This run uses the ASAP7 PDK with modified .lib files. The gates' delay, capacitance and power values were changed, so the results differ from those of the original ASAP7. The other PDK files (.lef, .gds, wire RC) are unchanged.

## src/rtl/ssd_pkg.sv

```systemverilog
// Shared constants for the seven-segment readback: active-low segment codes
// ([6:0] = a..g) and the acceptance FSM encoding.
package ssd_pkg;

   localparam logic [6:0] SSD_0     = 7'b0000001;
   localparam logic [6:0] SSD_1     = 7'b1001111;
   localparam logic [6:0] SSD_2     = 7'b0010010;
   localparam logic [6:0] SSD_3     = 7'b0000110;
   localparam logic [6:0] SSD_4     = 7'b1001100;
   localparam logic [6:0] SSD_5     = 7'b0100100;
   localparam logic [6:0] SSD_6     = 7'b0100000;
   localparam logic [6:0] SSD_7     = 7'b0001111;
   localparam logic [6:0] SSD_8     = 7'b0000000;
   localparam logic [6:0] SSD_9     = 7'b0000100;
   localparam logic [6:0] SSD_BLANK = 7'b1111111;

   typedef enum logic [1:0] {
      ST_IDLE,
      ST_SETTLE,
      ST_ACCEPT,
      ST_LOCKED
   } state_t;

   // tens*10 + units built from shifts: tens*8 + tens*2 + units.
   function automatic logic [6:0] bcd_to_bin(input logic [3:0] tens, input logic [3:0] units);
      return {tens, 3'b000} + {2'b00, tens, 1'b0} + {3'b000, units};
   endfunction

endpackage

```

## src/rtl/ssd_digit_decode.sv

```systemverilog
// Combinational decode of one active-low seven-segment pattern to a BCD digit,
// with a legal-code flag and an all-segments-off flag.
module ssd_digit_decode
   import ssd_pkg::*;
(
   input  logic [6:0] seg,
   output logic [3:0] digit,
   output logic       legal,
   output logic       blank
);

   always_comb begin
      digit = 4'd0;
      legal = 1'b1;
      blank = (seg == SSD_BLANK);
      case (seg)
         SSD_0:   digit = 4'd0;
         SSD_1:   digit = 4'd1;
         SSD_2:   digit = 4'd2;
         SSD_3:   digit = 4'd3;
         SSD_4:   digit = 4'd4;
         SSD_5:   digit = 4'd5;
         SSD_6:   digit = 4'd6;
         SSD_7:   digit = 4'd7;
         SSD_8:   digit = 4'd8;
         SSD_9:   digit = 4'd9;
         default: legal = 1'b0;
      endcase
   end

endmodule

```

## src/rtl/ssd_bcd_reader.sv

```systemverilog
// Readback checker for a two-digit seven-segment display: debounces the segment
// bus, decodes it to BCD/binary, flags illegal patterns and classifies steps.
module ssd_bcd_reader
   import ssd_pkg::*;
#(
   parameter int STABLE_CYCLES = 4,
   parameter bit BLANK_IS_ZERO = 1'b1
) (
   input  logic       Clk,
   input  logic       Rst_n,
   input  logic [6:0] SSD_in0,
   input  logic [6:0] SSD_in1,
   output logic [3:0] Out0,
   output logic [3:0] Out1,
   output logic [6:0] Bin,
   output logic       Valid,
   output logic       Update,
   output logic       Inc,
   output logic       Jump,
   output logic       Err
);

   localparam logic [3:0] CNT_MAX = 4'(STABLE_CYCLES);
   localparam logic [3:0] ACC_AT  = 4'(STABLE_CYCLES - 1);

   logic [1:0][6:0] cap_q, cap_d;
   logic [3:0]      cnt_q, cnt_d;
   state_t          state_q, state_d;
   logic [3:0]      out0_q, out0_d, out1_q, out1_d;
   logic [6:0]      bin_q, bin_d;
   logic            valid_q, valid_d;
   logic            update_q, update_d;
   logic            inc_q, inc_d;
   logic            jump_q, jump_d;
   logic            err_q, err_d;

   logic [1:0][3:0] dig;
   logic [1:0]      legal;
   logic [1:0]      blank;
   logic [1:0]      digit_ok;
   logic            same;
   logic [3:0]      cnt_inc;
   logic [6:0]      new_bin;
   logic [6:0]      next_bin;

   // Index 0 = units (SSD_in0), index 1 = tens (SSD_in1); only tens may be blank.
   for (genvar g = 0; g < 2; g++) begin : g_dig
      ssd_digit_decode u_dec (
         .seg   (cap_q[g]),
         .digit (dig[g]),
         .legal (legal[g]),
         .blank (blank[g])
      );
      assign digit_ok[g] = legal[g] | (blank[g] & (BLANK_IS_ZERO && g == 1));
   end

   assign same     = ({SSD_in1, SSD_in0} == cap_q);
   assign cnt_inc  = (cnt_q == CNT_MAX) ? cnt_q : cnt_q + 4'd1;
   assign new_bin  = bcd_to_bin(dig[1], dig[0]);
   assign next_bin = (bin_q == 7'd99) ? 7'd0 : bin_q + 7'd1;

   always_comb begin
      cap_d    = {SSD_in1, SSD_in0};
      cnt_d    = cnt_q;
      state_d  = state_q;
      out0_d   = out0_q;
      out1_d   = out1_q;
      bin_d    = bin_q;
      valid_d  = valid_q;
      err_d    = err_q;
      update_d = 1'b0;
      inc_d    = 1'b0;
      jump_d   = 1'b0;

      if (!same) begin
         // A change always restarts the count; with a one-cycle window it is already due.
         cnt_d   = '0;
         state_d = (ACC_AT == 4'd0) ? ST_ACCEPT : ST_SETTLE;
      end else begin
         cnt_d = cnt_inc;
         case (state_q)
            ST_IDLE, ST_SETTLE: begin
               if (cnt_inc >= ACC_AT) state_d = ST_ACCEPT;
            end
            ST_ACCEPT: begin
               state_d = ST_LOCKED;
               if (&digit_ok) begin
                  out0_d  = dig[0];
                  out1_d  = dig[1];
                  bin_d   = new_bin;
                  valid_d = 1'b1;
                  err_d   = 1'b0;
                  if (!valid_q) begin
                     update_d = 1'b1;
                  end else if (new_bin != bin_q) begin
                     update_d = 1'b1;
                     inc_d    = (new_bin == next_bin);
                     jump_d   = (new_bin != next_bin);
                  end
               end else begin
                  err_d = 1'b1;
               end
            end
            default: state_d = ST_LOCKED;
         endcase
      end
   end

   always_ff @(posedge Clk or negedge Rst_n) begin
      if (!Rst_n) begin
         cap_q    <= {SSD_BLANK, SSD_BLANK};
         cnt_q    <= '0;
         state_q  <= ST_IDLE;
         out0_q   <= '0;
         out1_q   <= '0;
         bin_q    <= '0;
         valid_q  <= 1'b0;
         update_q <= 1'b0;
         inc_q    <= 1'b0;
         jump_q   <= 1'b0;
         err_q    <= 1'b0;
      end else begin
         cap_q    <= cap_d;
         cnt_q    <= cnt_d;
         state_q  <= state_d;
         out0_q   <= out0_d;
         out1_q   <= out1_d;
         bin_q    <= bin_d;
         valid_q  <= valid_d;
         update_q <= update_d;
         inc_q    <= inc_d;
         jump_q   <= jump_d;
         err_q    <= err_d;
      end
   end

   assign Out0   = out0_q;
   assign Out1   = out1_q;
   assign Bin    = bin_q;
   assign Valid  = valid_q;
   assign Update = update_q;
   assign Inc    = inc_q;
   assign Jump   = jump_q;
   assign Err    = err_q;

endmodule

```

## config.mk

```make
export PLATFORM = asap7
export DESIGN_NAME = ssd_bcd_reader
export DESIGN_NICKNAME = d
export VERILOG_FILES = /design/src/rtl/ssd_pkg.sv /design/src/rtl/ssd_digit_decode.sv /design/src/rtl/ssd_bcd_reader.sv
export SDC_FILE = /design/constraint.sdc
export NUM_CORES = 1
export LEC_CHECK = 0
export BC_NLDM_LIB_FILES = /design/modified/asap7sc7p5t_AO_RVT_FF_nldm_211120.lib /design/modified/asap7sc7p5t_INVBUF_RVT_FF_nldm_220122.lib /design/modified/asap7sc7p5t_OA_RVT_FF_nldm_211120.lib /design/modified/asap7sc7p5t_SIMPLE_RVT_FF_nldm_211120.lib /design/modified/asap7sc7p5t_SEQ_RVT_FF_nldm_220123.lib
export BUFFER_PORTS_ARGS = -buffer_cell BUFx2_ASAP7_75t_R
export CELL_PAD_IN_SITES_DETAIL_PLACEMENT = 0
export CELL_PAD_IN_SITES_GLOBAL_PLACEMENT = 1
export CORE_ASPECT_RATIO = 1.4
export CORE_MARGIN = 1
export CORE_UTILIZATION = 47
export CORNER = BC
export DETAILED_ROUTE_END_ITERATION = 10
export PLACE_DENSITY = 0.88
export REMOVE_ABC_BUFFERS = 1
export SYNTH_ARGS = -nofsm -noshare
export SYNTH_HDL_FRONTEND = slang
export SYNTH_SLANG_ARGS = --single-unit
export TNS_END_PERCENT = 1
```

## constraint.sdc

```tcl
# times in ps, capacitances in fF
create_clock -name Clk -period 685 [get_ports Clk]
set_input_delay 102.75 -clock Clk [delete_from_list [all_inputs] [get_ports Clk]]
set_output_delay 102.75 -clock Clk [all_outputs]
set_load 1 [all_outputs]
```

## asap7_excerpts/config.mk

```make
# From asap7/config.mk (excerpt)
# The design's config.mk overrides what is set with ?=.
export DONT_USE_CELLS          = *x1p*_ASAP7* *xp*_ASAP7*
export DONT_USE_CELLS          += SDF* ICG*
export IO_PLACER_H             ?= M4
export IO_PLACER_V             ?= M5
export PLACE_DENSITY ?= 0.60
export MIN_ROUTING_LAYER       ?= M2
export MIN_CLK_ROUTING_LAYER   ?= M4
export MAX_ROUTING_LAYER       ?= M7
```

## asap7_excerpts/tech.lef

```lef
# From asap7/lef/asap7_tech_1x_201209.lef (excerpt)
LAYER M2
  TYPE ROUTING ;
  DIRECTION HORIZONTAL ;
  WIDTH 0.018 ;
  PITCH 0.045 0.036 ;
END M2
LAYER M3
  TYPE ROUTING ;
  DIRECTION VERTICAL ;
  PITCH 0.036 ;
  WIDTH 0.018 ;
END M3
LAYER M4
  TYPE ROUTING ;
  DIRECTION HORIZONTAL ;
  PITCH 0.048 ;
  WIDTH 0.024 ;
END M4
LAYER M5
  TYPE ROUTING ;
  DIRECTION VERTICAL ;
  PITCH 0.048 ;
  WIDTH 0.024 ;
END M5
LAYER M6
  TYPE ROUTING ;
  DIRECTION HORIZONTAL ;
  PITCH 0.064 ;
  WIDTH 0.032 ;
END M6
LAYER M7
  TYPE ROUTING ;
  DIRECTION VERTICAL ;
  PITCH 0.064 ;
  WIDTH 0.032 ;
  TYPE ROUTING ;
  DIRECTION VERTICAL ;
END M7
# From asap7/lef/asap7sc7p5t_28_R_1x_220121a.lef (excerpt)
SITE asap7sc7p5t
  CLASS CORE ;
  SIZE 0.054 BY 0.270 ;
END asap7sc7p5t
```

## asap7_excerpts/setRC.tcl

```tcl
# From asap7/setRC.tcl (excerpt)
# kohm/um and fF/um, for estimates until the routed wires are extracted.
set_layer_rc -layer M2 -resistance 4.62311E-02 -capacitance 1.84542E-01
set_layer_rc -layer M3 -resistance 3.63251E-02 -capacitance 1.53955E-01
set_layer_rc -layer M4 -resistance 2.03083E-02 -capacitance 1.89434E-01
set_layer_rc -layer M5 -resistance 1.93005E-02 -capacitance 1.71593E-01
set_layer_rc -layer M6 -resistance 1.18619E-02 -capacitance 1.76146E-01
set_layer_rc -layer M7 -resistance 1.25311E-02 -capacitance 1.47030E-01
set_wire_rc -signal -resistance 3.23151E-02 -capacitance 1.73323E-01
set_wire_rc -clock -resistance 5.13971E-02 -capacitance 1.44549E-01
```

## asap7_excerpts/modified/cells.lib

```liberty
/* modified .lib (not the original values) */
/* Excerpt of the modified library that the flow read. It holds, for a selection of cell families,
   the type with the most instances after synthesis of run 1. It also covers part of the worst setup
   path after layout of run 1. Delay tables are given for some arcs of that path, cut to the rows
   and columns near its slews and loads. Where several tables fit an arc's edges, the slowest sets
   its delay; tables that set no delay on this path are left out. The other tables are samples, cut
   to their first index points. All files have the units and conditions of the first. Other cells,
   attributes and tables are omitted. */
/* /design/modified/asap7sc7p5t_AO_RVT_FF_nldm_211120.lib (modified) */
library (asap7sc7p5t_AO_RVT_FF_nldm_211120) {
  delay_model : table_lookup;
  capacitive_load_unit (1,ff);
  leakage_power_unit : "1pW";
  time_unit : "1ps";
  voltage_unit : "1V";
  input_threshold_pct_fall : 50;
  input_threshold_pct_rise : 50;
  nom_voltage : 0.77;
  output_threshold_pct_fall : 50;
  output_threshold_pct_rise : 50;
  slew_lower_threshold_pct_fall : 10;
  slew_lower_threshold_pct_rise : 10;
  slew_upper_threshold_pct_fall : 90;
  slew_upper_threshold_pct_rise : 90;
  lu_table_template (delay_template_7x7_x1) {
    variable_1 : input_net_transition;
    variable_2 : total_output_net_capacitance;
  }
  cell (AO21x1_ASAP7_75t_R) {
    area : 0.08748;
    leakage_power () {
      value : 53.3098;
    }
    pin (Y) {
      direction : output;
      function : "(A1 * A2) + (B)";
      max_capacitance : 46.08;
      timing () {
        related_pin : "B";
        timing_sense : positive_unate;
        timing_type : combinational;
        when : "(!A1 * A2)";
        cell_rise (delay_template_7x7_x1) {
          index_1 ("5, 10, 20");
          index_2 ("0.72, 1.44");
          values ( \
            "12.3082, 14.8485", \
            "14.0798, 16.5867", \
            "16.6044, 19.1632" \
          );
        }
      }
    }
    pin (A1) {
      direction : input;
      capacitance : 0.663409;
      rise_capacitance : 0.663409;
      fall_capacitance : 0.654409;
    }
    pin (A2) {
      direction : input;
      capacitance : 0.678565;
      rise_capacitance : 0.678565;
      fall_capacitance : 0.678381;
    }
    pin (B) {
      direction : input;
      capacitance : 0.678875;
      rise_capacitance : 0.670695;
      fall_capacitance : 0.678875;
    }
  }
}
/* /design/modified/asap7sc7p5t_INVBUF_RVT_FF_nldm_220122.lib (modified) */
library (asap7sc7p5t_INVBUF_RVT_FF_nldm_211120) {
  lu_table_template (delay_template_7x7_x1) {
    variable_1 : input_net_transition;
    variable_2 : total_output_net_capacitance;
  }
  cell (BUFx2_ASAP7_75t_R) {
    area : 0.0729;
    leakage_power () {
      value : 60.885;
    }
    pin (Y) {
      direction : output;
      function : "A";
      max_capacitance : 92.16;
      timing () {
        related_pin : "A";
        timing_sense : positive_unate;
        timing_type : combinational;
        cell_rise (delay_template_7x7_x1) {
          index_1 ("5, 10");
          index_2 ("1.44, 2.88");
          values ( \
            "19.1212, 22.5672", \
            "21.4187, 24.856" \
          );
        }
      }
    }
    pin (A) {
      direction : input;
      capacitance : 0.41547;
      rise_capacitance : 0.41547;
      fall_capacitance : 0.415228;
    }
  }
  cell (INVx1_ASAP7_75t_R) {
    area : 0.04374;
    leakage_power () {
      value : 23.1575;
    }
    pin (Y) {
      direction : output;
      function : "!A";
      max_capacitance : 46.08;
      timing () {
        related_pin : "A";
        timing_sense : negative_unate;
        timing_type : combinational;
        cell_rise (delay_template_7x7_x1) {
          index_1 ("10, 20");
          index_2 ("0.72, 1.44");
          values ( \
            "5.29046, 7.01793", \
            "6.94907, 9.24368" \
          );
        }
      }
    }
    pin (A) {
      direction : input;
      capacitance : 0.717902;
      rise_capacitance : 0.717862;
      fall_capacitance : 0.717902;
    }
  }
}
/* /design/modified/asap7sc7p5t_OA_RVT_FF_nldm_211120.lib (modified) */
library (asap7sc7p5t_OA_RVT_FF_nldm_211120) {
  lu_table_template (delay_template_7x7_x1) {
    variable_1 : input_net_transition;
    variable_2 : total_output_net_capacitance;
  }
  cell (OA21x2_ASAP7_75t_R) {
    area : 0.10206;
    leakage_power () {
      value : 75.7715;
    }
    pin (Y) {
      direction : output;
      function : "(A1 * B) + (A2 * B)";
      max_capacitance : 92.16;
      timing () {
        related_pin : "A1";
        timing_sense : positive_unate;
        timing_type : combinational;
        cell_rise (delay_template_7x7_x1) {
          index_1 ("5, 10");
          index_2 ("1.44, 2.88, 5.76");
          values ( \
            "23.828, 27.6833, 34.2871", \
            "26.0544, 29.9107, 36.5094" \
          );
        }
      }
    }
    pin (A1) {
      direction : input;
      capacitance : 0.482318;
      rise_capacitance : 0.475894;
      fall_capacitance : 0.482318;
    }
    pin (A2) {
      direction : input;
      capacitance : 0.505822;
      rise_capacitance : 0.505822;
      fall_capacitance : 0.505768;
    }
    pin (B) {
      direction : input;
      capacitance : 0.49633;
      rise_capacitance : 0.49633;
      fall_capacitance : 0.490817;
    }
  }
}
/* /design/modified/asap7sc7p5t_SIMPLE_RVT_FF_nldm_211120.lib (modified) */
library (asap7sc7p5t_SIMPLE_RVT_FF_nldm_250407) {
  lu_table_template (delay_template_7x7) {
    variable_1 : input_net_transition;
    variable_2 : total_output_net_capacitance;
  }
  power_lut_template (power_template_7x7) {
    variable_1 : input_transition_time;
    variable_2 : total_output_net_capacitance;
  }
  cell (AND2x2_ASAP7_75t_R) {
    area : 0.08748;
    cell_leakage_power : 57.5754;
    leakage_power () {
      value : 57.5754;
    }
    pin (Y) {
      direction : output;
      function : "(A * B)";
      max_capacitance : 92.16;
    }
    pin (A) {
      direction : input;
      capacitance : 0.51463;
      rise_capacitance : 0.51463;
      fall_capacitance : 0.504355;
    }
    pin (B) {
      direction : input;
      capacitance : 0.52508;
      rise_capacitance : 0.524286;
      fall_capacitance : 0.52508;
    }
  }
  cell (AND3x1_ASAP7_75t_R) {
    area : 0.08748;
    pin (Y) {
      direction : output;
      function : "(A * B * C)";
      max_capacitance : 46.08;
      timing () {
        related_pin : "A";
        timing_sense : positive_unate;
        timing_type : combinational;
        cell_rise (delay_template_7x7) {
          index_1 ("20, 40");
          index_2 ("0.72, 1.44, 2.88");
          values ( \
            "24.6098, 27.8401, 33.3668", \
            "28.8422, 32.1048, 37.774" \
          );
        }
      }
    }
    pin (A) {
      direction : input;
      capacitance : 0.594523;
      rise_capacitance : 0.593704;
      fall_capacitance : 0.594523;
    }
    pin (B) {
      direction : input;
      capacitance : 0.557327;
      rise_capacitance : 0.557327;
      fall_capacitance : 0.547161;
    }
    pin (C) {
      direction : input;
      capacitance : 0.587329;
      rise_capacitance : 0.587329;
      fall_capacitance : 0.576465;
    }
  }
  cell (FAx1_ASAP7_75t_R) {
    area : 0.20412;
    cell_leakage_power : 122.161;
    leakage_power () {
      value : 122.161;
    }
    pin (CON) {
      direction : output;
      function : "(!A * !B) + (!A * !CI) + (!B * !CI)";
      max_capacitance : 46.08;
      timing () {
        related_pin : "CI";
        timing_sense : negative_unate;
        timing_type : combinational;
        when : "(A * !B)";
        cell_fall (delay_template_7x7) {
          index_1 ("10, 20, 40, 80, 160");
          index_2 ("1.44, 2.88, 5.76");
          values ( \
            "23.4088, 32.4348, 50.2246", \
            "27.9439, 36.9945, 54.8438", \
            "35.3692, 46.0073, 64.1451", \
            "44.7188, 58.7387, 81.397", \
            "56.3192, 74.5624, 104.593" \
          );
        }
      }
    }
    pin (SN) {
      direction : output;
      function : "(A * B * !CI) + (A * !B * CI) + (!A * B * CI) + (!A * !B * !CI)";
      max_capacitance : 46.08;
    }
    pin (A) {
      direction : input;
      capacitance : 2.14544;
      rise_capacitance : 2.14544;
      fall_capacitance : 2.14347;
    }
    pin (B) {
      direction : input;
      capacitance : 2.35408;
      rise_capacitance : 2.35065;
      fall_capacitance : 2.35408;
    }
    pin (CI) {
      direction : input;
      capacitance : 1.73385;
      rise_capacitance : 1.73149;
      fall_capacitance : 1.73385;
    }
  }
  cell (NAND2x1_ASAP7_75t_R) {
    area : 0.08748;
    cell_leakage_power : 49.6555;
    leakage_power () {
      value : 49.6555;
    }
    pin (Y) {
      direction : output;
      function : "(!A) + (!B)";
      max_capacitance : 46.08;
      timing () {
        related_pin : "A";
        timing_sense : negative_unate;
        timing_type : combinational;
        cell_rise (delay_template_7x7) {
          index_1 ("5, 10, 20");
          index_2 ("0.72, 1.44, 2.88");
          values ( \
            "7.13454, 8.97662, 12.5574", \
            "8.64246, 10.4955, 14.1007", \
            "11.3108, 13.5156, 17.2629" \
          );
        }
      }
      internal_power () {
        related_pin : "B";
        rise_power (power_template_7x7) {
          index_1 ("5, 10");
          index_2 ("0.72, 1.44");
          values ( \
            "0.271942, 0.29732", \
            "0.248027, 0.270045" \
          );
        }
      }
    }
    pin (A) {
      direction : input;
      capacitance : 1.01424;
      rise_capacitance : 1.01424;
      fall_capacitance : 0.982591;
    }
    pin (B) {
      direction : input;
      capacitance : 1.01572;
      rise_capacitance : 1.0142;
      fall_capacitance : 1.01572;
    }
  }
  cell (NOR2x1_ASAP7_75t_R) {
    area : 0.08748;
    cell_leakage_power : 26.1476;
    leakage_power () {
      value : 26.1476;
    }
    pin (Y) {
      direction : output;
      function : "(!A * !B)";
      max_capacitance : 46.08;
      timing () {
        related_pin : "B";
        timing_sense : negative_unate;
        timing_type : combinational;
        cell_rise (delay_template_7x7) {
          index_1 ("20, 40, 80");
          index_2 ("1.44, 2.88");
          values ( \
            "13.4498, 18.4963", \
            "17.0696, 23.6589", \
            "21.8421, 30.5411" \
          );
        }
      }
    }
    pin (A) {
      direction : input;
      capacitance : 1.15481;
      rise_capacitance : 1.11592;
      fall_capacitance : 1.15481;
    }
    pin (B) {
      direction : input;
      capacitance : 1.17044;
      rise_capacitance : 1.17044;
      fall_capacitance : 1.16836;
    }
  }
  cell (OR3x1_ASAP7_75t_R) {
    area : 0.08748;
    pin (Y) {
      direction : output;
      function : "(A) + (B) + (C)";
      max_capacitance : 46.08;
      timing () {
        related_pin : "A";
        timing_sense : positive_unate;
        timing_type : combinational;
        cell_rise (delay_template_7x7) {
          index_1 ("20, 40");
          index_2 ("5.76, 11.52");
          values ( \
            "32.1459, 50.1435", \
            "35.0438, 53.0921" \
          );
        }
      }
    }
    pin (A) {
      direction : input;
      capacitance : 0.699454;
      rise_capacitance : 0.699454;
      fall_capacitance : 0.69814;
    }
    pin (B) {
      direction : input;
      capacitance : 0.65611;
      rise_capacitance : 0.643562;
      fall_capacitance : 0.65611;
    }
    pin (C) {
      direction : input;
      capacitance : 0.691507;
      rise_capacitance : 0.677484;
      fall_capacitance : 0.691507;
    }
  }
  cell (OR4x1_ASAP7_75t_R) {
    area : 0.10206;
    cell_leakage_power : 27.316;
    leakage_power () {
      value : 27.316;
    }
    pin (Y) {
      direction : output;
      function : "(A) + (B) + (C) + (D)";
      max_capacitance : 46.08;
    }
    pin (A) {
      direction : input;
      capacitance : 0.702915;
      rise_capacitance : 0.702915;
      fall_capacitance : 0.701257;
    }
    pin (B) {
      direction : input;
      capacitance : 0.6566;
      rise_capacitance : 0.644294;
      fall_capacitance : 0.6566;
    }
    pin (C) {
      direction : input;
      capacitance : 0.655197;
      rise_capacitance : 0.641643;
      fall_capacitance : 0.655197;
    }
    pin (D) {
      direction : input;
      capacitance : 0.674574;
      rise_capacitance : 0.659837;
      fall_capacitance : 0.674574;
    }
  }
  cell (TIEHIx1_ASAP7_75t_R) {
    area : 0.04374;
    cell_leakage_power : 0.536205;
    leakage_power () {
      value : 0.536205;
    }
    pin (H) {
      direction : output;
      function : "1";
    }
  }
  cell (XNOR2x2_ASAP7_75t_R) {
    area : 0.16038;
    cell_leakage_power : 100.337;
    leakage_power () {
      value : 100.337;
    }
    pin (Y) {
      direction : output;
      function : "(A * B) + (!A * !B)";
      max_capacitance : 92.16;
      internal_power () {
        related_pin : "B";
        rise_power (power_template_7x7) {
          index_1 ("5, 10");
          index_2 ("1.44, 2.88");
          values ( \
            "1.15313, 1.17133", \
            "1.14212, 1.15923" \
          );
        }
      }
    }
    pin (A) {
      direction : input;
      capacitance : 1.14717;
      rise_capacitance : 1.14038;
      fall_capacitance : 1.14717;
    }
    pin (B) {
      direction : input;
      capacitance : 1.0752;
      rise_capacitance : 1.0752;
      fall_capacitance : 0.97331;
    }
  }
  cell (XOR2x2_ASAP7_75t_R) {
    area : 0.16038;
    pin (Y) {
      direction : output;
      function : "(A * !B) + (!A * B)";
      max_capacitance : 92.16;
      timing () {
        related_pin : "B";
        timing_sense : non_unate;
        timing_type : combinational;
        cell_fall (delay_template_7x7) {
          index_1 ("40, 80, 160");
          index_2 ("1.44, 2.88");
          values ( \
            "28.8365, 31.7314", \
            "35.2904, 38.3321", \
            "44.9507, 48.2327" \
          );
        }
      }
    }
    pin (A) {
      direction : input;
      capacitance : 1.05558;
      rise_capacitance : 0.973842;
      fall_capacitance : 1.05558;
    }
    pin (B) {
      direction : input;
      capacitance : 1.14664;
      rise_capacitance : 1.14664;
      fall_capacitance : 1.13971;
    }
  }
}
/* /design/modified/asap7sc7p5t_SEQ_RVT_FF_nldm_220123.lib (modified) */
library (asap7sc7p5t_SEQ_RVT_FF_nldm_220123) {
  lu_table_template (delay_template_7x7) {
    variable_1 : input_net_transition;
    variable_2 : total_output_net_capacitance;
  }
  power_lut_template (passive_power_template_7x1) {
    variable_1 : input_transition_time;
  }
  cell (DFFASRHQNx1_ASAP7_75t_R) {
    area : 0.37908;
    leakage_power () {
      value : 91.5221;
    }
    pin (QN) {
      direction : output;
      function : "IQN";
      max_capacitance : 46.08;
      timing () {
        related_pin : "CLK";
        timing_sense : non_unate;
        timing_type : rising_edge;
        cell_fall (delay_template_7x7) {
          index_1 ("20, 40");
          index_2 ("2.88, 5.76, 11.52, 23.04");
          values ( \
            "54.165, 64.3738, 80.8383, 110.204", \
            "58.5509, 68.7679, 85.2424, 114.644" \
          );
        }
      }
    }
    pin (CLK) {
      direction : input;
      capacitance : 0.518247;
      rise_capacitance : 0.518247;
      fall_capacitance : 0.518047;
      internal_power () {
        when : "(!D * !RESETN * !SETN * !QN)";
        rise_power (passive_power_template_7x1) {
          index_1 ("5, 10, 20");
          values ( \
            "0.244185, 0.240652, 0.23723" \
          );
        }
      }
    }
    pin (D) {
      direction : input;
      capacitance : 0.642132;
      rise_capacitance : 0.642132;
      fall_capacitance : 0.639126;
    }
    pin (RESETN) {
      direction : input;
      capacitance : 0.826996;
      rise_capacitance : 0.826996;
      fall_capacitance : 0.824312;
    }
    pin (SETN) {
      direction : input;
      capacitance : 1.19939;
      rise_capacitance : 1.19697;
      fall_capacitance : 1.19939;
    }
    ff (IQN,IQNN) {
      clear : "!SETN";
      clocked_on : "CLK";
      next_state : "!D";
      preset : "!RESETN";
    }
  }
}
```

Results with the modified .lib:
[After elaboration in Yosys (flattened, before gate mapping)]
Index checks and enable logic that the tools add are counted.
Word-level totals
  bits in registers: 40
  input bits: 16
  output and inout port bits: 20
  word-level logic and storage cells: 81
Cells by class
  add/subtract/negate cells: 4
  $lt $le $gt $ge: 1
  equal/unequal tests: 28
  muxes and demuxes: 26
  bitwise operators: 1
  reductions and logical operators: 9
Operators with widths (count)
  $pmux 4 s9: 2
  $eq 7x7->1 const B: 6
  $eq 7x3->1 const B: 4
  $eq 7x6->1 const B: 4
  $reduce_or 10->1: 2
  $mux 1: 18
  $eq 14x14->1: 1
  $eq 7x1->1 const B: 2
  $eq 7x4->1 const B: 2
  $eq 7x5->1 const B: 2
  $logic_not 7->1: 2
  $ne 7x7->1: 2
  $mux 4: 2
  $add 7x1->7 const B: 1
  $add 7x4->7: 1
  $add 7x5->7: 1
  $eq 7x7->1: 1
  $mux 7: 1
  $mux 2: 3
  $add 4x1->4 const B: 1
  $eq 4x3->1 const B: 1
  $ge 4x2->1 const B: 1
  $reduce_and 2->1: 2
  $reduce_and 4->1: 1
  6 further kinds: 6

[Depth between registers and ports, before layout]
Gate-level depths: netlist of run 1.
  word-level depth: 10
  depth in mapped cells: 15
  gate-level depth less buffers: 13

[Modules after synthesis]
Synthesis of run 1 repeated with hierarchy kept, for this count alone.
Unflattened totals
  cell total of the unflattened synthesis: 331
  area, all modules: 43.055 um2
By module, submodules not included
  ssd_bcd_reader: times used 1, cells an instance 245, area an instance 35.356 um2, seq. area each 14.784 um2
  ssd_digit_decode: times used 2, cells an instance 43, area an instance 3.849 um2, seq. area each 0.000 um2

[Worst setup path before layout of run 1]
Ideal clock, no wire load.
  path type: reg2reg
  from: register cap_q[7] in the netlist's numbering
  to: register inc_q (netlist: Inc)
  setup time: 16.0 ps
  data arrival time: 491.4 ps
  data required time: 669.0 ps
  slack: 177.6 ps
  stages on the path, launching flop included: 15
  buffers on the path: 2
  clock period less this slack: 507.4 ps
  cell sequence: DFFASRHQNx1 BUFx3 AND2x4 AND5x2 AO32x1 BUFx2 FAx1 OR2x2 FAx1 XOR2x2 OR4x1 INVx1 AO21x1 AND4x1 AND3x1
RTL lines
  start: declaration: line ssd_bcd_reader.sv:26  | logic [1:0][6:0] cap_q, cap_d;
  start signal: assignment: line ssd_bcd_reader.sv:111  | cap_q <= {SSD_BLANK, SSD_BLANK};
  start signal: assignment: line ssd_bcd_reader.sv:123  | cap_q <= cap_d;
  end signal: assignment: line ssd_bcd_reader.sv:131  | inc_q <= inc_d;
  end: declaration: line ssd_bcd_reader.sv:33  | logic inc_q, inc_d;

[Final worst setup path of run 1]
  from: register cap_q[10] in the netlist's numbering
  to: register inc_q (netlist: Inc)
On the way
  word-level cells in the longest chain between the ends: 10
  elaborated cells on any way between the ends: 26
  those cells by class: add/sub (2); eq/ne (13); mux (7); bitwise (1); reduce/logical (3)
RTL lines
  $eq 7x3->1, or another cell as far along: line ssd_digit_decode.sv:16  | case (seg)
  $pmux 4 s9 (*): line ssd_digit_decode.sv:16
  $add 7x5->7 (*): line ssd_pkg.sv:26  | return {tens, 3'b000} + {2'b00, tens, 1'b0} + {3'b000, units};
  $add 7x4->7 (*): line ssd_pkg.sv:26
  named net new_bin[4]: line ssd_bcd_reader.sv:43  | logic [6:0] new_bin;
  $eq 7x7->1 / $ne 7x7->1 (equally long branches): line ssd_bcd_reader.sv:97, ssd_bcd_reader.sv:95
  $mux 1 (*): line ssd_bcd_reader.sv:95  | end else if (new_bin != bin_q) begin
  $mux 1 (*): line ssd_bcd_reader.sv:93  | if (!valid_q) begin
  $mux 1 (*): line ssd_bcd_reader.sv:87  | if (&digit_ok) begin
  $mux 1 (*): line ssd_bcd_reader.sv:81  | case (state_q)
  $mux 1 (*): line ssd_bcd_reader.sv:75  | if (!same) begin
  named net inc_d: line ssd_bcd_reader.sv:33
The timed path passes the listed nets; every way through them passes the cells marked *.
A chain may end at the register's enable or synchronous reset.

[The excerpt's cells in the synthesized netlist of run 1]
Instances and area
  DFFASRHQNx1: count 39, area of all instances 14.784 um2
  INVx1: count 34, area of all instances 1.487 um2
  NAND2x1: count 19, area of all instances 1.662 um2
  BUFx2: count 19, area of all instances 1.385 um2
  NOR2x1: count 18, area of all instances 1.575 um2
  XNOR2x2: count 15, area of all instances 2.406 um2
  OA21x2: count 15, area of all instances 1.531 um2
  AND2x2: count 15, area of all instances 1.312 um2
  AO21x1: count 13, area of all instances 1.137 um2
  AND3x1: count 10, area of all instances 0.875 um2
  XOR2x2: count 9, area of all instances 1.443 um2
  OR4x1: count 9, area of all instances 0.919 um2
  OR3x1: count 8, area of all instances 0.700 um2
  FAx1: count 3, area of all instances 0.612 um2
  TIEHIx1: count 1, area of all instances 0.044 um2
  types not in the excerpt (24): count 60, area of all instances 7.946 um2
  all cells: count 287, area of all instances 39.818 um2

[Cell delays on the worst setup path of the routed design of run 1]
Extracted parasitics: loads include the wires, and delays are computed at the effective capacitance, not at the whole load.
Launch
  path type: reg2reg
  clock arrival at the launching flip-flop: 62.2 ps
Arcs
  DFFASRHQNx1: pins CLK -> QN, transitions rise -> fall, wire delay to the input 0.0 ps, input transition 25.3 ps, output load 7.25 fF, cell delay 69.5 ps, arrival at the output 131.7 ps
  OR4x1: pins B -> Y, transitions fall -> fall, wire delay to the input 0.8 ps, input transition 52.5 ps, output load 3.65 fF, cell delay 50.5 ps, arrival at the output 183.0 ps
  NOR2x1: pins B -> Y, transitions fall -> rise, wire delay to the input 0.2 ps, input transition 30.9 ps, output load 1.60 fF, cell delay 16.0 ps, arrival at the output 199.2 ps
  OR3x1: pins A -> Y, transitions rise -> rise, wire delay to the input 0.2 ps, input transition 20.8 ps, output load 7.73 fF, cell delay 38.1 ps, arrival at the output 237.5 ps
  FAx1: pins CI -> CON, transitions rise -> fall, wire delay to the input 0.6 ps, input transition 59.4 ps, output load 2.19 fF, cell delay 46.3 ps, arrival at the output 284.3 ps
  FAx1: pins CON -> SN, transitions fall -> rise, wire delay to the input 0.0 ps, input transition 60.1 ps, output load 1.74 fF, cell delay 39.4 ps, arrival at the output 323.7 ps
  OR2x2: pins A -> Y, transitions rise -> rise, wire delay to the input 0.1 ps, input transition 72.8 ps, output load 1.84 fF, cell delay 33.8 ps, arrival at the output 357.6 ps
  FAx1: pins CI -> CON, transitions rise -> fall, wire delay to the input 0.1 ps, input transition 12.8 ps, output load 3.84 fF, cell delay 39.6 ps, arrival at the output 397.3 ps
  FAx1: pins CON -> SN, transitions fall -> rise, wire delay to the input 0.0 ps, input transition 78.6 ps, output load 1.76 fF, cell delay 44.5 ps, arrival at the output 441.8 ps
  XOR2x2: pins B -> Y, transitions rise -> fall, wire delay to the input 0.2 ps, input transition 74.3 ps, output load 2.11 fF, cell delay 35.7 ps, arrival at the output 477.7 ps
  OR4x1: pins C -> Y, transitions fall -> fall, wire delay to the input 0.1 ps, input transition 12.8 ps, output load 0.85 fF, cell delay 32.0 ps, arrival at the output 509.9 ps
  INVx1: pins A -> Y, transitions fall -> rise, wire delay to the input 0.1 ps, input transition 13.4 ps, output load 0.72 fF, cell delay 5.8 ps, arrival at the output 515.8 ps
  AO21x1: pins B -> Y, transitions rise -> rise, wire delay to the input 0.0 ps, input transition 6.6 ps, output load 0.66 fF, cell delay 12.7 ps, arrival at the output 528.5 ps
  AND4x1: pins C -> Y, transitions rise -> rise, wire delay to the input 0.1 ps, input transition 8.8 ps, output load 1.92 fF, cell delay 32.5 ps, arrival at the output 561.1 ps
  AND3x1: pins A -> Y, transitions rise -> rise, wire delay to the input 0.1 ps, input transition 22.0 ps, output load 0.86 fF, cell delay 25.6 ps, arrival at the output 586.9 ps
End of the path
  data arrival time: 587.0 ps
  data required time: 734.4 ps
  slack: 147.4 ps

Results with the modified .lib:
==> results of run 1 <==
## sequential cells by signal, summed over array words and instances (netlist names)
name / flops
cap_q: 14
Bin: 6
Out0: 4
Out1: 4
cnt_q: 4
state_q: 2
Err: 1
Inc: 1
Jump: 1
Update: 1
Valid: 1
## cells in the final DEF (no fill, tap or decap), types with 2 or more instances in the layout
cell,synthesis,final
DFFASRHQNx1,39,39
TIEHIx1,1,39
BUFx2,19,35
INVx1,34,34
NAND2x1,19,19
NOR2x1,18,18
AND2x2,15,15
XNOR2x2,15,15
OA21x2,15,15
AO21x1,13,13
AND3x1,10,10
OR4x1,9,9
AND4x1,9,9
XOR2x2,9,9
OR3x1,8,8
AO22x1,5,5
OR5x1,5,5
BUFx4,0,5
OAI21x1,4,4
NOR3x1,3,3
OR2x2,3,3
OA211x2,3,3
FAx1,3,3
NAND3x1,2,2
AND2x4,2,2
AND5x1,2,2
AO32x1,2,2
AO221x1,2,2
BUFx12,0,2
## worst paths after layout
kind / from / to / slack (ps) / cells past startpoint
setup / recovery: cap_q[10] / Inc / 147 / 12
hold / removal: SSD_in0[1] / cap_q[1] / 42 / 1
setup reg to reg: cap_q[10] / Inc / 147 / 12
hold reg to reg: Valid / Valid / 47 / 1
max in group asynchronous: Rst_n / cap_q[2] / 514 / 1
min in group asynchronous: Rst_n / Valid / 84 / 1
## logic make-up after synthesis
kind of cell               count (synthesis)  synth area share (%)
other                                      1                 0.110
AOI/OAI and AO/OA                         50                  14.3
buffers and inverters                     63                  10.7
and+or+nand+nor                          107                  26.5
adders and majority gates                  3                  1.54
DFF                                       39                  37.1
xor gates and xnor gates                  24                  9.67
## power by group through the flow
stage               Clock (mW)  Sequential [mW]  Combinational, mW
CTS                     0.0675           0.0524             0.0202
global route            0.0703           0.0527             0.0214
global placement             0           0.0538             0.0201
floorplan                    0           0.0533             0.0142
detailed placement           0           0.0539             0.0202
finish                  0.0669           0.0524             0.0203
## area by class of cell
| class | count | area share, % |
|---|---|---|
| tap | 80 | 5.22 |
| sequential | 39 | 33.1 |
| clock buffer | 8 | 2.45 |
| timing repair buffer | 35 | 5.71 |
| inverter | 34 | 3.33 |
| tie | 39 | 3.82 |
| multi-input combinational | 184 | 46.4 |
## layer usage
layer  vias up  GRT usage [%]
M7           -              0
M6           0              0
M5           0           2.64
M4          27           2.22
M3         116           15.8
M2        1464           12.5
M1        1009              -
## stage by stage
| stage | utilization, % | instances |
|---|---|---|
| floorplan | - | 296 |
| global placement | 52.3 | 411 |
| detailed placement | 52.3 | 411 |
| CTS | 53.6 | 419 |
| global route | 53.6 | 419 |
| finish | 53.6 | 419 |
==> metrics.yaml, run 1 <==
avgViaCountPerCell: 6.24
pwr-share-clk_pct: 47.9
cpMaxStageDelayCell: "FAx1"
max-slew-margin-rel_pct: 31.5
nets: 357
multi_input_area_um2: 20.7
core_area_um2: 83.4
synthFlopType: "DFFASRHQNx1"
first_iter_violations: 37
cts.sinks: 39
synthTopCellsByArea: "DFFASRHQNx1 (37%), XNOR2x2 (6.0%), NAND2x1 (4.2%)"
clk_latency_ps: 63
wl_m2_um: 221
track_usage_pct: 6.85
cp-end-kind: "register"
period_share_pct: 78.5
firstDrtPassIters: 2
hold_class: "in -> reg"
p_sw_share_pct: 31.1
tns_ps: 0
highest_layer: "M5"
cts_buffer_depth: 2
gp_congestion: 0.602
routed_wl_um: 681
hpwl_um: 531
cts_tree: "done"
drcViolationCount: 0
critPathMaxStageDelay_ps: 86
cts_hold_buffers: 0
ys_warn_count: 1
critPathTopFamily: "simple AND/OR/NAND/NOR gates"
pin_count: 36
async_reset_ff_share_pct: 100
grt_pass1_wl_um: 1130
synth.avg_cell_area_um2: 0.139
critPathArrivalTime_ps: 587
diodes: 0
worstSetupPathType: "reg -> reg"
crit_path_max_fanout: 7
rsz0062_at_grt: "false"
maxCapViolCount: 0
seq_area_um2: 14.8
fillCellCount: 458
grt_overflow: 0
die_x_um: 9.78
vdd_drop_max_mv: 1.35
drive_above_1_share_pct: 32.2
cts-htree-levels: 2
ctsResizeCount: 0
ys_seq_area_share_pct: 37.1
holdWs_ps: 42.4
cp_num_buf_inv: 1
fmax_ghz: 1.86
post-cts-setup-buffers: 0
syn_inst: 287
route.m3.wl_um: 386
die-area_um2: 126
synth_area_leader_cell: "DFFASRHQNx1"
p_comb_share_pct: 14.5
drv_slew: 0
dieHeight_um: 12.9
grt_max_degree: 40
place_ws_ps: 154
wire_per_inst_um: 1.63
finalPower_uw: 140
tightestPinTransition_ps: 219
synthMostInstantiatedCell: "DFFASRHQNx1"
ys_top_cells_by_count: "DFFASRHQNx1 (39), INVx1 (34), BUFx2 (19), NAND2x1 (19), NOR2x1 (18)"
synthDistinctLibCells: 39
syn_to_final_growth_pct: 12.2
hold_viol: 0
cts_made_buffers: 5
fin_skew_ps: 3.06
power.switching_uw: 43.3
initial_core_util_pct: 47.7
vias: 2616
startpoint_type: "register"
syn_area_um2: 39.8
p_seq_share_pct: 37.6
synth_top_area_share_pct: 37.1
final_area_um2: 44.7
period_needed_ps: 538
dpl_cell_area_um2: 43.6
ys_ff_latch: 39
powerDensity_nw_per_um2: 3120
outcome: "completed"
m4_length_um: 45
p_leak_nw: 16.1
setup_slack_ps: 147
ant_nets: 0
port_buffers: 35
clock-root-buffer: "BUFx4"
crit_chain: "OR4x1, NOR2x1, OR3x1, FAx1, OR2x2, FAx1, XOR2x2, OR4x1, INVx1, AO21x1, AND4x1, AND3x1"
row_count: 40
p_int_uw: 96.2
setup-violations-final: 0
clkTransAtPathRegs_ps: 25
grt_pass1_vias: 2575
critical_path_required_ps: 734
No activity file was read; power rests on OpenSTA's default activity.
==> run 2: changes to the inputs <==
--- a/config.mk
+++ b/config.mk
@@ -11,10 +11,10 @@
 export CELL_PAD_IN_SITES_GLOBAL_PLACEMENT = 1
 export CORE_ASPECT_RATIO = 1.4
 export CORE_MARGIN = 1
-export CORE_UTILIZATION = 47
+export CORE_UTILIZATION = 43
 export CORNER = BC
 export DETAILED_ROUTE_END_ITERATION = 10
-export PLACE_DENSITY = 0.88
+export PLACE_DENSITY = 0.85
 export REMOVE_ABC_BUFFERS = 1
 export SYNTH_ARGS = -nofsm -noshare
 export SYNTH_HDL_FRONTEND = slang
==> constraint.sdc (replaced) <==
# times in ps, capacitances in fF
create_clock -name Clk -period 460 [get_ports Clk]
set_input_delay 69 -clock Clk [delete_from_list [all_inputs] [get_ports Clk]]
set_output_delay 69 -clock Clk [all_outputs]
set_load 1 [all_outputs]
Results with the modified .lib:
==> run 2 against run 1 <==
The run now ends with negative setup slack unresolved. Critical path depth is 3 higher. Flip-flop and latch count stayed put. Sequential share of layout area is 2.4 points lower. Design area is 8.0% higher. Clock-buffer cell count is 3 lower. Clock skew is 0.12 ps higher. Critical endpoint unchanged.
==> metrics.yaml, run 2 (synthesized netlist as in run 1, its figures left out) <==
track_usage_pct: 6.65  # was 6.85%
hold_viol: 0  # unchanged
startpoint_type: "register"  # unchanged
rsz0062_at_grt: "true"  # was false
layout_commonest_cell: "BUFx3"
dieHeight_um: 13.4  # was 12.9 um
p_int_uw: 118  # was 96.2 uW
clkTransAtPathRegs_ps: 26  # was 25 ps
grt_overflow: 0  # unchanged
clock-root-buffer: "BUFx4"  # unchanged
cts-htree-levels: 2  # unchanged
largest_register_ffs: 14  # unchanged
vdd_drop_max_mv: 1.47  # was 1.35 mV
p_seq_share_pct: 40.8  # was 37.6%
crit_path_max_fanout: 4  # was 7
crit_chain: "BUFx3, AND5x2, AO32x1, FAx1, BUFx3, BUFx3, BUFx3, BUFx3, BUFx3, XOR2x2, AND4x1, AO21x1, AO21x1, AND4x1, AND3x1"  # was OR4x1, NOR2x1, OR3x1, FAx1, OR2x2, FAx1, XOR2x2, OR4x1, INVx1, AO21x1, AND4x1, AND3x1
pin_count: 36  # unchanged
clk_latency_ps: 63  # about the same
outcome: "finished, violations left"  # was completed
multi_input_area_um2: 20.7  # unchanged
maxCapViolCount: 0  # unchanged
p_leak_nw: 18.5  # was 16.1 nW
holdWs_ps: 8.38  # was 42.4 ps
violations: "negative setup slack"
top_register: "cap_q"  # unchanged
die_x_um: 10.1  # was 9.78 um
pwr-share-clk_pct: 37.0  # was 47.9%
fin_skew_ps: 3.18  # was 3.06 ps
nets: 401  # was 357
grt_max_degree: 40  # unchanged
period_needed_ps: 482  # was 538 ps
vias: 2776  # was 2616
critPathMaxStageDelay_ps: 71  # was 86 ps
cts_buffer_depth: 2  # unchanged
period_share_pct: 105  # was 78.5%
grt_pass1_wl_um: 1160  # was 1130 um
cts_tree: "done"  # unchanged
port_buffers: 35  # unchanged
critical_path_required_ps: 509  # was 734 ps
fmax_ghz: 2.07  # was 1.86 GHz
power.switching_uw: 67.3  # was 43.3 uW
p_comb_share_pct: 22.3  # was 14.5%
worstSetupPathType: "reg -> reg"  # unchanged
setup-violations-final: 3  # was 0
final_cell_mix: "BUFx3 (43), DFFASRHQNx1 (39), TIEHIx1 (39), BUFx2 (35), INVx1 (34)"  # was DFFASRHQNx1 (39), TIEHIx1 (39), BUFx2 (35), INVx1 (34), NAND2x1 (19)
gp_congestion: 0.605  # was 0.602
critPathArrivalTime_ps: 531  # was 587 ps
diodes: 0  # unchanged
powerDensity_nw_per_um2: 3840  # was 3120 nW/um^2
routed_wl_um: 700  # was 681 um
syn_to_final_growth_pct: 21.1  # was 12.2%
final_util_pct: 53.8  # was 53.6%
seq_area_um2: 14.8  # unchanged
row_count: 41  # was 40
crit_top_cell: "BUFx3"
tightestPinTransition_ps: 227  # was 219 ps
drive_above_1_share_pct: 39.9  # was 32.2%
ant_nets: 0  # unchanged
grt_pass1_vias: 2611  # was 2575
setup_slack_ps: -22.2  # was 147 ps
hpwl_um: 556  # was 531 um
cp-end-kind: "register"  # unchanged
hold_class: "in -> reg"  # unchanged
max-slew-margin-rel_pct: 29.2  # was 31.5%
drv_slew: 0  # unchanged
p_sw_share_pct: 36.3  # was 31.1%
fillCellCount: 491  # was 458
cts_hold_buffers: 0  # unchanged
firstDrtPassIters: 2  # unchanged
wire_per_inst_um: 1.51  # was 1.63 um
initial_core_util_pct: 44.4  # was 47.7%
die-area_um2: 136  # was 126 um^2
avgViaCountPerCell: 5.97  # was 6.24
core_area_um2: 89.7  # was 83.4 um^2
drcViolationCount: 0  # unchanged
cts_made_buffers: 5  # unchanged
first_iter_violations: 67  # was 37
cpMaxStageDelayCell: "FAx1"  # unchanged
cts.sinks: 39  # unchanged
[run 2: per-layer routing]
metal	up-vias	global-route usage, %	wire [um]
M7	-	0	0
M6	0	0	0
M5	0	1.69	13
M4	15	2.39	52
M3	111	14.9	394
M2	1554	13.2	239
M1	1096	-	-
[run 2: stage by stage]
| stage | std cells | setup WS (ps) | instance area (um^2) | TNS (ps) | power (mW) |
|---|---|---|---|---|---|
| global route | 465 | -33.9 | 48.2 | -75.0 | 0.192 |
| detailed placement | 449 | -26.1 | 46.8 | -46.8 | 0.117 |
| floorplan | 296 | -48.7 | 38.7 | -95.9 | 0.101 |
| finish | 465 | -22.2 | 48.2 | -35.4 | 0.185 |
| CTS | 464 | -25.4 | 48.1 | -38.3 | 0.186 |
| global placement | 449 | -11.5 | 46.8 | -11.5 | 0.117 |
[run 2: power by group through the flow]
stage | Combinational (mW) | Clock (mW) | Sequential [mW]
floorplan | 0.0211 | 0 | 0.0794
global placement | 0.0391 | 0 | 0.0778
detailed placement | 0.0394 | 0 | 0.0779
CTS | 0.0409 | 0.0697 | 0.0755
global route | 0.0433 | 0.0732 | 0.0758
finish | 0.0413 | 0.0685 | 0.0755
[run 2: area by class of cell]
type / instances / area share (%)
clock buffers: 5 / 1.06
clock inverters: 3 / 0.363
inverters: 34 / 3.08
multi-input cells: 184 / 43.0
flip-flops and latches: 39 / 30.7
well taps: 82 / 4.96
tie cells: 39 / 3.54
repair buffers: 79 / 13.4
[run 2: path summary, 6_finish.rpt]
| kind | from | endpoint | slack (ps) | cells after the start |
|---|---|---|---|---|
| worst max-delay path | cap_q[10] | Inc | -22 | 15 |
| worst min-delay path | SSD_in0[1] | cap_q[1] | 8 | 1 |
| worst max register to register | cap_q[10] | Inc | -22 | 15 |
| worst min register to register | Valid | Valid | 47 | 1 |
| max in group asynchronous | Rst_n | cap_q[1] | 322 | 1 |
| min in group asynchronous | Rst_n | Out1[3] | 51 | 1 |
[run 2: critical path: cells and delay by family, from the launching register on]
family                     cells  cell delay [ps]
xor gates and xnor gates       1               31
DFF                            1               54
adders and majority gates      1               71
AOI/OAI and AO/OA              3               66
and+or+nand+nor                4              111
buffers and inverters          6              134
[run 2: what timing repair did]
action	in CTS	in global routing
endpoints found under the setup margin	3	3
setup buffers	7	1
cloned	0	0
gates resized for setup	0	0
pin swaps	14	7
